### src/rtl/qsic_dma_pkg.sv
// qsic_dma_pkg: shared state encoding and default sizing for the QBUS DMA arbiter.
package qsic_dma_pkg;

   // State encodings, kept as named constants so other blocks can decode them.
   localparam logic [2:0] ST_IDLE  = 3'd0;
   localparam logic [2:0] ST_XFER  = 3'd1;
   localparam logic [2:0] ST_GAP   = 3'd2;
   localparam logic [2:0] ST_YIELD = 3'd3;
   localparam logic [2:0] ST_DONE  = 3'd4;

   typedef enum logic [2:0] {
      IDLE  = ST_IDLE,
      XFER  = ST_XFER,
      GAP   = ST_GAP,
      YIELD = ST_YIELD,
      DONE  = ST_DONE
   } dma_state_e;

   // One QBUS word is two bytes; the byte address advances by this much per word.
   localparam int WORD_BYTES = 2;

   localparam int DEF_NREQ  = 4;
   localparam int DEF_AW    = 22;
   localparam int DEF_WCW   = 16;
   localparam int DEF_BURST = 8;

endpackage

### src/rtl/dma_arbiter_rr_pick.sv
// rr_pick: combinational round-robin finder. Searches req from ptr+1 upward,
// wrapping, skipping masked entries; returns one-hot winner, its index and a found flag.
module rr_pick #(
   parameter int NREQ = 4,
   parameter int IW   = $clog2(NREQ)
) (
   input  logic [NREQ-1:0] req_i,
   input  logic [NREQ-1:0] mask_i,
   input  logic [IW-1:0]   ptr_i,
   output logic [NREQ-1:0] onehot_o,
   output logic [IW-1:0]   idx_o,
   output logic            found_o
);

   int          cand_s;
   logic [IW-1:0] cand_idx_s;

   // Walk the rotated request vector and keep the first eligible requester.
   always_comb begin
      onehot_o   = {NREQ{1'b0}};
      idx_o      = {IW{1'b0}};
      found_o    = 1'b0;
      cand_s     = 0;
      cand_idx_s = {IW{1'b0}};
      for (int i = 1; i <= NREQ; i++) begin
         cand_s     = (int'(ptr_i) + i) % NREQ;
         cand_idx_s = IW'(cand_s);
         if (!found_o && req_i[cand_idx_s] && !mask_i[cand_idx_s]) begin
            found_o              = 1'b1;
            idx_o                = cand_idx_s;
            onehot_o[cand_idx_s] = 1'b1;
         end else begin
            found_o = found_o;
         end
      end
   end

endmodule

### src/rtl/dma_arbiter.sv
// dma_arbiter: shares the single QBUS bus-master engine among NREQ DMA requesters.
// Round-robin grant, one master word cycle at a time, address/count sequencing and
// completion/NXM reporting. Optional per-grant burst limit with resume tables is
// enabled by defining DMA_BURST_LIMIT_EN.
module dma_arbiter
   import qsic_dma_pkg::*;
#(
   parameter int NREQ  = DEF_NREQ,
   parameter int AW    = DEF_AW,
   parameter int WCW   = DEF_WCW,
   parameter int BURST = DEF_BURST
) (
   input  logic                clk,
   input  logic                reset_n,
   input  logic [NREQ-1:0]     req,
   input  logic [NREQ-1:0]     req_write,
   input  logic [NREQ*AW-1:0]  req_addr,
   input  logic [NREQ*WCW-1:0] req_count,
   output logic [NREQ-1:0]     grant,
   output logic [NREQ-1:0]     word_strobe,
   output logic [NREQ-1:0]     done,
   output logic [NREQ-1:0]     err,
   output logic [AW-1:0]       cur_addr,
   output logic                dma_read,
   output logic                dma_write,
   input  logic                mst_done,
   input  logic                mst_nxm
);

   localparam int IW = $clog2(NREQ);

   // Configurations outside the supported range stop elaboration.
   if (NREQ < 2 || NREQ > 8 || BURST < 1) begin : g_cfg_check
      $error("dma_arbiter: unsupported NREQ or BURST");
   end

   dma_state_e      state_q, state_d;
   logic [IW-1:0]   ptr_q, ptr_d;
   logic [IW-1:0]   owner_q, owner_d;
   logic [AW-1:0]   addr_q, addr_d;
   logic [WCW-1:0]  count_q, count_d;
   logic            write_q, write_d;
   logic [NREQ-1:0] grant_q, grant_d;
   logic [NREQ-1:0] word_strobe_q, word_strobe_d;
   logic [NREQ-1:0] done_q, done_d;
   logic [NREQ-1:0] err_q, err_d;
   logic [NREQ-1:0] mask_q, mask_d;
   logic            dma_read_q, dma_read_d;
   logic            dma_write_q, dma_write_d;

   logic [NREQ-1:0] pick_onehot_s;
   logic [IW-1:0]   pick_idx_s;
   logic            pick_found_s;
   logic [NREQ-1:0] owner_oh_s;
   logic [AW-1:0]   sel_addr_s;
   logic [WCW-1:0]  sel_count_s;
   logic [AW-1:0]   port_addr_s  [NREQ];
   logic [WCW-1:0]  port_count_s [NREQ];

`ifdef DMA_BURST_LIMIT_EN
   localparam int BW = $clog2(BURST + 1);
   logic [BW-1:0]   burst_q, burst_d;
   logic [AW-1:0]   addr_tab_q [NREQ];
   logic [AW-1:0]   addr_tab_d [NREQ];
   logic [WCW-1:0]  cnt_tab_q  [NREQ];
   logic [WCW-1:0]  cnt_tab_d  [NREQ];
   logic [NREQ-1:0] resume_q, resume_d;
`endif

   for (genvar g = 0; g < NREQ; g++) begin : g_port
      assign port_addr_s[g]  = req_addr[g*AW +: AW];
      assign port_count_s[g] = req_count[g*WCW +: WCW];
   end

   assign owner_oh_s = {{(NREQ-1){1'b0}}, 1'b1} << owner_q;

   rr_pick #(
      .NREQ (NREQ),
      .IW   (IW)
   ) u_rr_pick (
      .req_i    (req),
      .mask_i   (mask_q),
      .ptr_i    (ptr_q),
      .onehot_o (pick_onehot_s),
      .idx_o    (pick_idx_s),
      .found_o  (pick_found_s)
   );

   // Next-state and registered-output computation for the grant/transfer sequencer.
   always_comb begin
      state_d       = state_q;
      ptr_d         = ptr_q;
      owner_d       = owner_q;
      addr_d        = addr_q;
      count_d       = count_q;
      write_d       = write_q;
      grant_d       = grant_q;
      word_strobe_d = {NREQ{1'b0}};
      done_d        = {NREQ{1'b0}};
      err_d         = {NREQ{1'b0}};
      mask_d        = {NREQ{1'b0}};
      dma_read_d    = dma_read_q;
      dma_write_d   = dma_write_q;
      sel_addr_s    = port_addr_s[pick_idx_s];
      sel_count_s   = port_count_s[pick_idx_s];
`ifdef DMA_BURST_LIMIT_EN
      burst_d       = burst_q;
      addr_tab_d    = addr_tab_q;
      cnt_tab_d     = cnt_tab_q;
      resume_d      = resume_q;
      // A requester that yielded earlier continues from its saved position.
      if (resume_q[pick_idx_s]) begin
         sel_addr_s  = addr_tab_q[pick_idx_s];
         sel_count_s = cnt_tab_q[pick_idx_s];
      end else begin
         sel_addr_s  = port_addr_s[pick_idx_s];
         sel_count_s = port_count_s[pick_idx_s];
      end
`endif

      case (state_q)
         IDLE: begin
            if (pick_found_s) begin
               owner_d = pick_idx_s;
               ptr_d   = pick_idx_s;
               grant_d = pick_onehot_s;
               write_d = req_write[pick_idx_s];
               addr_d  = sel_addr_s;
               count_d = sel_count_s;
`ifdef DMA_BURST_LIMIT_EN
               burst_d = {BW{1'b0}};
`endif
               if (sel_count_s == {WCW{1'b0}}) begin
                  // Zero-length block: pass through GAP (no bus cycle) so the
                  // requester sees its grant for a cycle before done.
                  state_d     = GAP;
                  dma_read_d  = 1'b0;
                  dma_write_d = 1'b0;
               end else begin
                  state_d     = XFER;
                  dma_write_d = req_write[pick_idx_s];
                  dma_read_d  = !req_write[pick_idx_s];
               end
            end else begin
               state_d = IDLE;
            end
         end

         XFER: begin
            if (mst_done) begin
               word_strobe_d = owner_oh_s;
               dma_read_d    = 1'b0;
               dma_write_d   = 1'b0;
               if (mst_nxm) begin
                  // Timed-out cycle ends the block; address and count stay put.
                  state_d = DONE;
                  done_d  = owner_oh_s;
                  err_d   = owner_oh_s;
               end else begin
                  addr_d  = addr_q + AW'(WORD_BYTES);
                  count_d = count_q - {{(WCW-1){1'b0}}, 1'b1};
`ifdef DMA_BURST_LIMIT_EN
                  burst_d = burst_q + {{(BW-1){1'b0}}, 1'b1};
                  if (count_q == {{(WCW-1){1'b0}}, 1'b1}) begin
                     state_d = DONE;
                     done_d  = owner_oh_s;
                  end else if (burst_q == BW'(BURST - 1)) begin
                     state_d = YIELD;
                  end else begin
                     state_d = GAP;
                  end
`else
                  if (count_q == {{(WCW-1){1'b0}}, 1'b1}) begin
                     state_d = DONE;
                     done_d  = owner_oh_s;
                  end else begin
                     state_d = GAP;
                  end
`endif
               end
            end else begin
               state_d = XFER;
            end
         end

         GAP: begin
            if (count_q == {WCW{1'b0}}) begin
               state_d = DONE;
               done_d  = owner_oh_s;
            end else begin
               state_d     = XFER;
               dma_write_d = write_q;
               dma_read_d  = !write_q;
            end
         end

`ifdef DMA_BURST_LIMIT_EN
         YIELD: begin
            addr_tab_d[owner_q] = addr_q;
            cnt_tab_d[owner_q]  = count_q;
            resume_d[owner_q]   = 1'b1;
            grant_d             = {NREQ{1'b0}};
            state_d             = IDLE;
         end
`endif

         DONE: begin
            grant_d = {NREQ{1'b0}};
            mask_d  = owner_oh_s;
`ifdef DMA_BURST_LIMIT_EN
            resume_d[owner_q] = 1'b0;
`endif
            state_d = IDLE;
         end

         default: begin
            state_d     = IDLE;
            grant_d     = {NREQ{1'b0}};
            dma_read_d  = 1'b0;
            dma_write_d = 1'b0;
         end
      endcase
   end

   // Sequencer state and output registers with synchronous active-low reset.
   always_ff @(posedge clk) begin
      if (!reset_n) begin
         state_q       <= IDLE;
         ptr_q         <= IW'(NREQ - 1);
         owner_q       <= {IW{1'b0}};
         addr_q        <= {AW{1'b0}};
         count_q       <= {WCW{1'b0}};
         write_q       <= 1'b0;
         grant_q       <= {NREQ{1'b0}};
         word_strobe_q <= {NREQ{1'b0}};
         done_q        <= {NREQ{1'b0}};
         err_q         <= {NREQ{1'b0}};
         mask_q        <= {NREQ{1'b0}};
         dma_read_q    <= 1'b0;
         dma_write_q   <= 1'b0;
      end else begin
         state_q       <= state_d;
         ptr_q         <= ptr_d;
         owner_q       <= owner_d;
         addr_q        <= addr_d;
         count_q       <= count_d;
         write_q       <= write_d;
         grant_q       <= grant_d;
         word_strobe_q <= word_strobe_d;
         done_q        <= done_d;
         err_q         <= err_d;
         mask_q        <= mask_d;
         dma_read_q    <= dma_read_d;
         dma_write_q   <= dma_write_d;
      end
   end

`ifdef DMA_BURST_LIMIT_EN
   // Resume tables and per-grant word counter.
   always_ff @(posedge clk) begin
      if (!reset_n) begin
         burst_q  <= {BW{1'b0}};
         resume_q <= {NREQ{1'b0}};
         for (int i = 0; i < NREQ; i++) begin
            addr_tab_q[i] <= {AW{1'b0}};
            cnt_tab_q[i]  <= {WCW{1'b0}};
         end
      end else begin
         burst_q    <= burst_d;
         resume_q   <= resume_d;
         addr_tab_q <= addr_tab_d;
         cnt_tab_q  <= cnt_tab_d;
      end
   end
`endif

   assign grant       = grant_q;
   assign word_strobe = word_strobe_q;
   assign done        = done_q;
   assign err         = err_q;
   assign cur_addr    = addr_q;
   assign dma_read    = dma_read_q;
   assign dma_write   = dma_write_q;

endmodule
### config.mk
export PLATFORM = asap7
export DESIGN_NAME = dma_arbiter
export DESIGN_NICKNAME = d
export VERILOG_FILES = /design/src/rtl/qsic_dma_pkg.sv /design/src/rtl/dma_arbiter_rr_pick.sv /design/src/rtl/dma_arbiter.sv
export SDC_FILE = /design/constraint.sdc
export NUM_CORES = 1
export LEC_CHECK = 0
export ABC_AREA = 1
export BUFFER_PORTS_ARGS = -buffer_cell BUFx2_ASAP7_75t_R
export CORE_ASPECT_RATIO = 2
export CORE_MARGIN = 1
export CORE_UTILIZATION = 35
export CORNER = BC
export DETAILED_ROUTE_END_ITERATION = 8
export PLACE_DENSITY_LB_ADDON = 0.2
export SYNTH_ARGS = -nofsm -noshare
export SYNTH_HDL_FRONTEND = slang
export SYNTH_SLANG_ARGS = --single-unit
### constraint.sdc
# times in ps, capacitances in fF
create_clock -name clk -period 430 [get_ports clk]
set_input_delay 43 -clock clk [delete_from_list [all_inputs] [get_ports clk]]
set_output_delay 43 -clock clk [all_outputs]
set_load 2 [all_outputs]
==> results of run 1 <==
[metal layers]
layer / global-route usage (%) / vias to the layer above / share of wire [%]
M1: - / 3500 / -
M2: 18.93 / 4551 / 35
M3: 20.78 / 416 / 52
M4: 2.900 / 100 / 8.2
M5: 3.241 / 2 / 4.1
M6: 0.1049 / 0 / 0
M7: 0 / - / 0
[sequential cells by signal, summed over array words and instances (netlist names), 2 cells and up]
signal and flops:
cur_addr 22, state_q 3, mask_q 4, done 4
err 4, ptr_q 2, owner_q 2, grant 4
count_q 16, word_strobe 4
[cells in the mapped netlist (6+ instances only)]
master,instances,area share [%]
NOR2x1,93,8.0
AOI221x1,8,1.6
AND3x1,66,5.6
AOI21x1,64,7.3
NAND3x1,10,1.6
NAND2x2,6,0.86
BUFx3,11,0.94
XOR2x2,9,1.4
AND2x2,36,3.1
OA21x2,85,8.5
BUFx2,43,3.1
DFFHQNx1,68,19
OR2x2,6,0.51
AO32x1,6,0.68
OAI21x1,54,6.2
NAND2x1,102,8.7
AO21x1,90,7.7
INVx1,123,5.3
AND4x1,6,0.60
NOR3x1,19,3.0
BUFx6f,6,0.86
[critical path, delay by kind of cell (launching register included)]
family | cells | cell delay (ps)
AND/OR/NAND/NOR | 9 | 128
buffers and inverters | 5 | 112
flip-flops | 1 | 70
AO/OA/AOI/OAI | 5 | 63
[placed cells by master, fill, tap and decap left out, drive strengths merged, types with 2 or more instances in the layout]
cell type and n:
AND2 36, AND3 66, AND4 6, AND5 3, AO21 90, AO22 2
AO221 2, AO32 6, AOI21 64, AOI221 8, BUF 240, DFFHQN 68
INV 133, NAND2 108, NAND3 11, NOR2 97, NOR3 20, OA21 85
OA211 4, OA22 2, OAI21 54, OAI22 2, OR2 6, OR4 2
XNOR2 2, XOR2 9
[how the worst min path moves through the flow]
stage / from / to / slack (ps) / cells past startpoint
after global placement: cur_addr[16] / cur_addr[16] / 42 / 1
after CTS: mst_nxm / err[0] / 17 / 2
after floorplan: cur_addr[16] / cur_addr[16] / 41 / 1
after global routing: mst_nxm / err[0] / 16 / 2
after detailed placement: cur_addr[16] / cur_addr[16] / 42 / 1
final: mst_nxm / err[0] / 18 / 2
[logic make-up after synthesis]
kind of cell	after synthesis
compound gates	321
xor+xnor	11
buf+inv	194
flops	68
simple gates	357
[per-stage QoR]
step	std cells	hold slack [ps]	worst slack [ps]
after floorplan	951	40.75	122.7
after detailed placement	1293	41.75	34.93
final	1309	17.75	31.65
after global placement	1293	42.31	36.94
after CTS	1309	17.14	35.50
after global routing	1309	15.55	16.11
[final cells by class]
| class | instances | share of cell area, % |
|---|---|---|
| clock buffer | 11 | 1.839 |
| clock inverter | 5 | 0.5493 |
| inverter | 129 | 4.728 |
| multi-input combinational | 689 | 58.13 |
| sequential | 68 | 16.24 |
| tap | 178 | 4.251 |
| timing repair buffer | 229 | 14.27 |
==> impl_summary.log, run 1 <==
INFO  metric global_route_wire_length_before_repair = 4361 um
INFO  metric worstMarginPinSlew = 149.9 ps
INFO  metric outcome = completed
INFO  metric regToRegStartpoint = ptr_q[0]
INFO  metric critical_path_class = reg2reg
INFO  metric nNetsFinal = 1290
INFO  metric r2r_cells = 19
INFO  metric hold_buffers = 0
INFO  metric timing.clock.skew = 3.474 ps
INFO  metric post-cts-setup-buffer-count = 0
INFO  metric iter_0_drt_violations = 70
INFO  metric tritoncts_num_sinks = 68
INFO  metric timing.critical_path.from_type = register
INFO  metric clk_transition_reported_paths = 14 ps
INFO  metric fin_hold_viols = 0
INFO  metric die_y = 26.17 um
INFO  metric numCtsBuffers = 9
INFO  metric m4RoutedLength = 234 um
INFO  metric synth_xor_area_share = about 1.7%
INFO  metric crit_top_cell = NAND2x1
INFO  metric synth-warning-count = 1
INFO  metric synth-async-reset-ratio = 0%
INFO  metric reg_to_reg_setup_timing_slack = 32 ps
INFO  metric clock_latency_late_sink = 43 ps
INFO  metric final_util = 42.20%
INFO  metric syn_std_cell_area = approximately 100 sq um
INFO  metric yosys_register_bits = between 60 and 70
INFO  metric detailed_place.area = roughly 120 sq um
INFO  metric area_delta_synth_final = 19.46%
INFO  metric multiInputGateArea = slightly above 70 sq um
INFO  metric route.m3.wl = 1490 um
INFO  metric finalCritPeriodShare = roughly 93%
INFO  metric filler_cell_count = 1648
INFO  metric antennaDiodeCount = 0
INFO  metric slew-limit-headroom = 53.15%
INFO  metric synth_cell_type_count = slightly above 40
INFO  metric port-buffer-count = ~200
INFO  metric startpoint = ptr_q[0]
INFO  metric timing.critical_path.fanout_max = 18
INFO  metric timing.setup.tns = 0 ps
INFO  metric final_layout_size_suffix_gt1_share = 35.99%
INFO  metric grt_overflow = 0
INFO  metric synth_adder_area_share = 0%
INFO  metric num_io_pins = 204
INFO  metric cts_tree = built
INFO  metric clock_tree.htree_level_count = 3
INFO  metric postRouteAntennaNets = 0
INFO  metric layout_min_cycle_time = 398.4 ps
INFO  metric setup_repair_after_global_routing_missed_its_margin = no
INFO  metric synth_comb_area_leader = simple AND/OR/NAND/NOR gates
INFO  metric grt_use_total = 9.505%
INFO  metric routed_via_density = roughly 6.5
INFO  metric syn_avg_cell_area = 0.1075 sq um
INFO  metric instance_count_of_the_mapped_netlist = 951
INFO  metric initial_core_util = 35.33%
INFO  metric path_cells = INVx5 > AOI21x1 > OAI21x1 > NAND2x2 > INVx2 > NOR3x1 > NAND2x1 > NAND2x1 > NOR2x2 > INVx2 > BUFx6f > OAI21x1 > NAND2x1 > NOR2x1 > NAND2x1 > INVx1 > NAND2x2 > OAI21x1 > AOI21x1
INFO  metric slowest_stage = DFFHQNx1
INFO  metric synthSimpleGateAreaFrac = 33.82%
INFO  metric finish.instance_area = 122.1 sq um
INFO  metric sequential_fraction_of_the_synthesis_area = 19.40%
INFO  metric totalWireLength = 2848 um
INFO  metric crit_arrival = 430 ps
INFO  metric maximum_number_of_pins_on_one_net_before_global_route_repair = 43
INFO  metric vias = 8569
INFO  metric layout.area.seq = between 15 and 20 sq um
INFO  metric synth-compound-area-share = 33.82%
INFO  metric crit_path_end_kind = register
INFO  metric m2_routed_wirelength_after_detailed_routing = 1003 um
INFO  metric max_cap_viol_count = 0
INFO  metric setup_violations = 0
INFO  metric clockBufferDepth = 2
INFO  metric cts_root_buffer = BUFx8
INFO  metric final_max_slew_viol_count = 0
INFO  metric timing.rr.end = state_q[0]
INFO  metric cp.required = ~460 ps
INFO  metric routedWlPerCell = between 2 and 2.5 um
INFO  metric cts_resized = 0
INFO  metric fmax = 2510 MHz
INFO  metric crit_path_end = state_q[0]
INFO  metric gpl.final_weighted_congestion = approximately 0.58
INFO  metric placement_rows = 89
INFO  metric die_area = 368.6 sq um
INFO  metric detail_route.first_pass.iterations = 4
INFO  metric drcViolationCount = 0
INFO  metric synth.net_count = 1115
INFO  metric grt_pass1_vias = 8463
INFO  metric cpPeakStageDelay = 70 ps
INFO  metric core = 289.4 sq um
INFO  metric synth_ff_type = DFFHQNx1
INFO  metric worstHoldPathType = in2reg
INFO  metric die_w = 14.08 um
INFO  metric detailedPlacementHpwl = between 2000 and 2500 um
Power of run 1 is not shown: default switching activity piles up to over one toggle a cycle in this logic, so the estimate is an artifact.
==> run 2: changes to the inputs <==
--- a/config.mk
+++ b/config.mk
@@ -12,7 +12,10 @@
 export CORE_UTILIZATION = 35
 export CORNER = BC
 export DETAILED_ROUTE_END_ITERATION = 8
+export GPL_TIMING_DRIVEN = 1
 export PLACE_DENSITY_LB_ADDON = 0.2
 export SYNTH_ARGS = -nofsm -noshare
 export SYNTH_HDL_FRONTEND = slang
+export SYNTH_HIERARCHICAL = 1
+export SYNTH_MINIMUM_KEEP_SIZE = 0
 export SYNTH_SLANG_ARGS = --single-unit
==> run 2 against run 1 <==
Effect of this change:
- first-iteration DRC count increased by 49%
- worst hold slack got worse by 1.2 ps
- non-clock buffer count is 10 lower
- final area fell by 1.0%
- register-to-register slack worse by 15 ps
- critical endpoint is now cur_addr[17]
- clock skew is 0.61 ps lower
- critical path depth fell by 1
- area after synthesis is 2.1% lower
- largest cell class unchanged
- global-route usage shrank 1.2 points
- fmax shrank 3.7%
- utilization grew 0.62 points
==> impl_summary.log, run 2 <==
INFO  metric max_cap_viol_count = 0 (unchanged)
INFO  metric initial_core_util = 35.44% (+0.11 points)
INFO  metric syn_std_cell_area = 100.0 sq um (-2.1%)
INFO  metric die_area = 361.5 sq um (-1.9%)
INFO  metric final_cell_mix = 203 x BUFx2, 120 x INVx1, 114 x OA21x2, 112 x NAND2x1, 96 x NOR2x1
INFO  metric cts_root_buffer = BUFx8
INFO  metric maximum_number_of_pins_on_one_net_before_global_route_repair = 57 (+33%)
INFO  metric setup_violations = 0 (unchanged)
INFO  metric crit_path_end_kind = register
INFO  metric path_cells = INVx1 > BUFx3 > NAND2x1 > INVx1 > NOR2x1 > AOI21x1 > NOR2x2 > NOR3x2 > NAND2x2 > AOI21x1 > BUFx6f > BUFx4f > AOI21x1 > INVx1 > AO21x1 > AO21x1 > AOI21x1 > NOR2x2
INFO  metric clock_latency_late_sink = 43 ps (about the same)
INFO  metric synth_cell_type_count = 37 (-9.8%)
INFO  metric grt_pass1_vias = 7736 (-8.6%)
INFO  metric clock_tree.htree_level_count = 3 (unchanged)
INFO  metric synth_ff_type = DFFHQNx1
INFO  metric synth-warning-count = 33 (+32)
INFO  metric synth-async-reset-ratio = 0% (unchanged)
INFO  metric synth_commonest_cells = 121 x INVx1, 114 x OA21x2, 112 x NAND2x1
INFO  metric timing.clock.skew = 2.862 ps (-0.6116 ps)
INFO  metric antennaDiodeCount = 0 (unchanged)
INFO  metric timing.setup.tns = 0 ps (unchanged)
INFO  metric yosysMostFrequentCell = INVx1
INFO  metric instance_count_of_the_mapped_netlist = 928 (-2.4%)
INFO  metric slew-limit-headroom = 57.89% (+4.7 points)
INFO  metric gpl.final_weighted_congestion = 0.5684 (-2.2%)
INFO  metric m4RoutedLength = 288 um (+23%)
INFO  metric slowest_stage = BUFx4f
INFO  metric yosys_register_bits = 68 (unchanged)
INFO  metric post-synth-top-area-cell = DFFHQNx1
INFO  metric vias = 8026 (-6.3%)
INFO  metric worstHoldPathType = in2reg
INFO  metric largest_reg_flops = 22 (unchanged)
INFO  metric worstMarginPinSlew = 134.8 ps (-15.16 ps)
INFO  metric sequential_fraction_of_the_synthesis_area = 19.82% (+0.42 points)
INFO  metric fmax = 2418 MHz (-3.7%)
INFO  metric fin_hold_viols = 0 (unchanged)
INFO  metric setup_repair_after_global_routing_missed_its_margin = no
INFO  metric port-buffer-count = 203 (unchanged)
INFO  metric postRouteAntennaNets = 0 (unchanged)
INFO  metric detailedPlacementHpwl = 1994 um (-13%)
INFO  metric cp.required = 472 ps (+10 ps)
INFO  metric detail_route.first_pass.iterations = 4 (unchanged)
INFO  metric final_layout_size_suffix_gt1_share = 39.48% (+3.5 points)
INFO  metric finalCritPeriodShare = 96.20% (+3.6 points)
INFO  metric die_w = 13.95 um (-0.92%)
INFO  metric grt_use_total = 8.272% (-1.2 points)
INFO  metric timing.critical_path.fanout_max = 56 (+38)
INFO  metric die_y = 25.91 um (-0.99%)
INFO  metric clockBufferDepth = 2 (unchanged)
INFO  metric tritoncts_num_sinks = 68 (unchanged)
INFO  metric drcViolationCount = 0 (unchanged)
INFO  metric synth.net_count = 1092 (-2.1%)
INFO  metric nNetsFinal = 1271 (-1.5%)
INFO  metric hold_buffers = 0 (unchanged)
INFO  metric placement_rows = 88 (-1.1%)
INFO  metric iter_0_drt_violations = 104 (+49%)
INFO  metric area_delta_synth_final = 20.83%
INFO  metric startpoint = ptr_q[0]
INFO  metric totalWireLength = 2433 um (-15%)
INFO  metric routed_via_density = 6.231 (-4.8%)
INFO  metric final_common_cell = BUFx2
INFO  metric synth_area_leaders = DFFHQNx1 20%, OA21x2 12%, NAND2x1 9.8%
INFO  metric cpPeakStageDelay = 40 ps (-30 ps)
INFO  metric crit_top_cell = AOI21x1
INFO  metric crit_path_max_delay_family = buffers and inverters
INFO  metric global_route_wire_length_before_repair = 3862 um (-11%)
INFO  metric critical_path_class = reg2reg
INFO  metric core = 282.3 sq um (-2.5%)
INFO  metric numCtsBuffers = 9 (unchanged)
INFO  metric regToRegStartpoint = ptr_q[0]
INFO  metric num_io_pins = 204 (unchanged)
INFO  metric synth_top_area_share = 19.82% (+0.42 points)
INFO  metric route.m3.wl = 1030 um (-31%)
INFO  metric grt_overflow = 0 (unchanged)
INFO  metric startpoint_of_the_lowest_slack_hold_path = mst_nxm
INFO  metric final_max_slew_viol_count = 0 (unchanged)
INFO  metric crit_buf_inv = 6 (+1)
INFO  metric crit_arrival = 455 ps (+25 ps)
INFO  metric clk_transition_reported_paths = 14 ps (about the same)
INFO  metric m2_routed_wirelength_after_detailed_routing = 1043 um (+4.0%)
INFO  metric cts_tree = built
INFO  metric layout_min_cycle_time = 413.6 ps (+15.29 ps)
INFO  metric outcome = completed
INFO  metric timing.critical_path.from_type = register
INFO  metric routedWlPerCell = 1.889 um (-13%)
INFO  metric syn_avg_cell_area = 0.1078 sq um (+0.29%)
-- run 2: changes by cell type after synthesis, moves of 6 or more --
cell | previous run | this run
NOR3x1 | 19 | 12
OA21x2 | 85 | 114
AOI21x1 | 64 | 57
AOI221x1 | 8 | 1
OR2x2 | 6 | 13
AO21x1 | 90 | 58
OAI21x1 | 54 | 73
BUFx2 | 43 | 31
AND3x1 | 66 | 31
NAND3x1 | 10 | 17
XOR2x2 | 9 | 3
NAND2x1 | 102 | 112
AND2x2 | 36 | 47
-- run 2: per-stage QoR --
step	cell area [sq um]	setup slack [ps]	util (%)	instances	hold slack, ps
after floorplan	100.0	92.70	-	928	38.02
after global placement	117.1	25.19	41.50	1272	39.44
after detailed placement	117.1	19.67	41.50	1272	41.07
after CTS	120.7	22.54	42.77	1288	14.94
after global routing	120.9	2.330	42.82	1288	14.99
final	120.9	16.36	42.82	1288	16.54
-- run 2: final cells by class --
type,instances,area [sq um]
Timing Repair Buffer,219,16.69
Sequential cell,68,19.83
Tap cell,176,5.132
Fill cell,1521,161.4
Multi-Input combinational cell,680,69.81
Clock buffer,12,2.683
Inverter,129,5.817
Clock inverter,4,0.9040
-- run 2: worst reg2reg max path, delay by kind of cell (launching register included) --
family                 cells  stage delay (ps)
DFF                        1               36
buffers and inverters      6              166
and+or+nand+nor            6              109
AOI/OAI and AO/OA          6              102
-- run 2: cells by family (layout without fill, tap and decap cells) --
logic type | after synthesis | after routing | synth area share, %
AOI/OAI and AO/OA | 325 | 325 | 35.20
xor gates and xnor gates | 4 | 4 | 0.6559
buffers and inverters | 180 | 364 | 10.39
DFF | 68 | 68 | 19.82
and+or+nand+nor | 351 | 351 | 33.93
-- run 2: what timing repair did --
item,CTS,global route
endpoints found under the setup margin,0,7
endpoints found under the hold margin,0,0
gates resized for setup,0,2
setup buffers,0,0
-- run 2: metal layers --
metal	share of wire, %	vias to the layer above	track usage [%]
M1	-	3388	-
M2	43	4156	20.05
M3	42	403	14.19
M4	12	79	4.569
M5	2.9	0	2.022
M6	0	0	0
M7	0	-	0
-- run 2: final timing paths --
check / cells after the start / slack, ps / to
worst min register to register: 1 / 41 / cur_addr[2]
worst min-delay path: 2 / 17 / err[0]
worst max-delay path: 18 / 16 / cur_addr[17]
worst max register to register: 18 / 16 / cur_addr[17]
Power of run 2 is left out for the same reason.
==> run 3: changes to the inputs <==
--- a/config.mk
+++ b/config.mk
@@ -6,12 +6,12 @@
 export NUM_CORES = 1
 export LEC_CHECK = 0
 export ABC_AREA = 1
-export BUFFER_PORTS_ARGS = -buffer_cell BUFx2_ASAP7_75t_R
 export CORE_ASPECT_RATIO = 2
 export CORE_MARGIN = 1
 export CORE_UTILIZATION = 35
 export CORNER = BC
 export DETAILED_ROUTE_END_ITERATION = 8
+export DONT_BUFFER_PORTS = 1
 export GPL_TIMING_DRIVEN = 1
 export PLACE_DENSITY_LB_ADDON = 0.2
 export SYNTH_ARGS = -nofsm -noshare
==> run 3 against run 2 <==
Effect of this change:
- register-to-register slack got worse by 6 ps
- clock-buffer cell count fell by 1
- non-clock buffer count fell by 206
- clock skew barely moved
- worst hold slack got worse by 12 ps
- critical endpoint is now state_q[1]
- largest cell class unchanged
==> impl_summary.log, run 3 (synthesis gave the netlist of run 2 again) <==
INFO  metric initial_core_util = 35.44% (unchanged)
INFO  metric totalWireLength = 2331 um (-4.2%)
INFO  metric postRouteAntennaNets = 0 (unchanged)
INFO  metric largest_reg_flops = 22 (unchanged)
INFO  metric routedWlPerCell = 2.154 um (+14%)
INFO  metric top_usage_layer = M2
INFO  metric die_w = 13.95 um (unchanged)
INFO  metric outcome = completed
INFO  metric clock_latency_late_sink = 43 ps (about the same)
INFO  metric setup_violations = 0 (unchanged)
INFO  metric final_common_cell = INVx1
INFO  metric worstHoldPathType = in2reg
INFO  metric post-cts-setup-buffer-count = 0 (unchanged)
INFO  metric vias = 7253 (-9.6%)
INFO  metric timing.critical_path.fanout_max = 77 (+38%)
INFO  metric antennaDiodeCount = 0 (unchanged)
INFO  metric nNetsFinal = 1065 (-16%)
INFO  metric die_area = 361.5 sq um (unchanged)
INFO  metric cts_resized = 0 (unchanged)
INFO  metric port-buffer-count = 0 (-100%)
INFO  metric worstMarginPinSlew = 183.6 ps (+48.80 ps)
INFO  metric grt_pass1_vias = 6961 (-10%)
INFO  metric global_route_wire_length_before_repair = 3626 um (-6.1%)
INFO  metric slew-limit-headroom = 42.64% (-15 points)
INFO  metric cts_root_buffer = BUFx8
INFO  metric clk_transition_reported_paths = 13 ps (about the same)
INFO  metric maximum_number_of_pins_on_one_net_before_global_route_repair = 78 (+37%)
INFO  metric finish.instance_area = 104.7 sq um (-13%)
INFO  metric final_max_slew_viol_count = 0 (unchanged)
INFO  metric layout_min_cycle_time = 419.6 ps (+5.978 ps)
INFO  metric finalCritPeriodShare = 97.59% (+1.4 points)
INFO  metric cts_tree = built
INFO  metric clockBufferDepth = 2 (unchanged)
INFO  metric setup_repair_after_global_routing_missed_its_margin = no
INFO  metric die_y = 25.91 um (unchanged)
INFO  metric detail_route.first_pass.iterations = 3 (-1)
INFO  metric gr-usage-m2 = 18.44% (-1.6 points)
INFO  metric timing.setup.tns = 0 ps (unchanged)
INFO  metric final_util = 37.10% (-5.7 points)
INFO  metric hold_buffers = 1 (+1)
INFO  metric max_cap_viol_count = 0 (unchanged)
INFO  metric grt_overflow = 0 (unchanged)
INFO  metric placement_rows = 88 (unchanged)
INFO  metric critical_path_class = reg2reg
INFO  metric timing.clock.skew = 2.862 ps (-0.0002300 ps)
INFO  metric fin_worst_hold_slack = 4.201 ps (-12.33 ps)
INFO  metric m3_grt_util = 13.20% (-0.99 points)
INFO  metric area_delta_synth_final = 4.693%
INFO  metric drcViolationCount = 0 (unchanged)
INFO  metric final_cell_mix = 120 x INVx1, 114 x OA21x2, 112 x NAND2x1, 96 x NOR2x1, 73 x OAI21x1
INFO  metric detailedPlacementHpwl = 1878 um (-5.8%)
INFO  metric iter_0_drt_violations = 128 (+23%)
INFO  metric timing.critical_path.from_type = register
INFO  metric core = 282.3 sq um (unchanged)
INFO  metric grt_util_m4 = 4.933% (+0.36 points)
INFO  metric crit_path_end_kind = register
INFO  metric final_layout_size_suffix_gt1_share = 25.72% (-14 points)
INFO  metric num_io_pins = 204 (unchanged)
INFO  metric clock_tree.htree_level_count = 3 (unchanged)
INFO  metric cp.required = 463 ps (-8 ps)
INFO  metric routed_via_density = 6.703 (+7.6%)
INFO  metric tritoncts_num_sinks = 68 (unchanged)
INFO  metric detailed_place.area = 101.9 sq um (-13%)
INFO  metric grt_use_total = 7.878% (-0.39 points)
INFO  metric gpl.final_weighted_congestion = 0.5564 (-2.1%)
INFO  metric crit_arrival = 453 ps (-2 ps)
INFO  metric fmax = 2383 MHz (-1.4%)
INFO  metric fin_hold_viols = 0 (unchanged)
INFO  metric numCtsBuffers = 9 (unchanged)
## run 3: per-layer routing
| layer | vias up | share of wire, % | routed length (um) |
|---|---|---|---|
| M6 | 0 | 0 | 0 |
| M4 | 89 | 13 | 305 |
| M3 | 407 | 41 | 958 |
| M1 | 2976 | - | - |
| M7 | - | 0 | 0 |
| M5 | 2 | 4.4 | 102 |
| M2 | 3779 | 41 | 964 |
## run 3: critical path, cell delays in order, from the launching register on
cell	delay, ps
DFFHQNx1	36
INVx1	8
BUFx6f	23
INVx2	29
NAND2x1	11
NAND2x1	10
AOI21x1	11
NOR2x2	21
NOR3x2	27
NAND2x2	16
AOI21x1	16
BUFx6f	26
NAND2x1	38
INVx1	12
OAI21x1	11
NAND2x1	13
NOR2x1	10
NAND2x1	9
NOR2x1	10
NAND3x1	9
AOI21x1	10
## run 3: layout make-up
class                           instances  area (sq um)
Clock buffer                           11         2.245
Clock inverter                          5        0.4811
Sequential cell                        68         19.83
Tap cell                              176         5.132
Inverter                              129         5.817
Timing Repair Buffer                   13         1.414
Fill cell                            1473         177.5
Multi-Input combinational cell        680         69.81
## run 3: worst paths after layout
kind | from | cells after the start | slack, ps | end
worst min-delay path | reset_n | 1 | 4 | mask_q[2]
worst max register to register | ptr_q[0] | 20 | 10 | state_q[1]
worst max-delay path | ptr_q[0] | 20 | 10 | state_q[1]
worst min register to register | cur_addr[2] | 1 | 40 | cur_addr[2]
## run 3: metrics by stage
| step | cells | setup WS, ps |
|---|---|---|
| final | 1082 | 10.38 |
| after global routing | 1082 | 3.881 |
| after CTS | 1082 | 29.53 |
| after detailed placement | 1065 | 28.63 |
| after global placement | 1065 | 31.39 |
| after floorplan | 928 | 92.70 |
Power of run 3 is left out for the same reason.
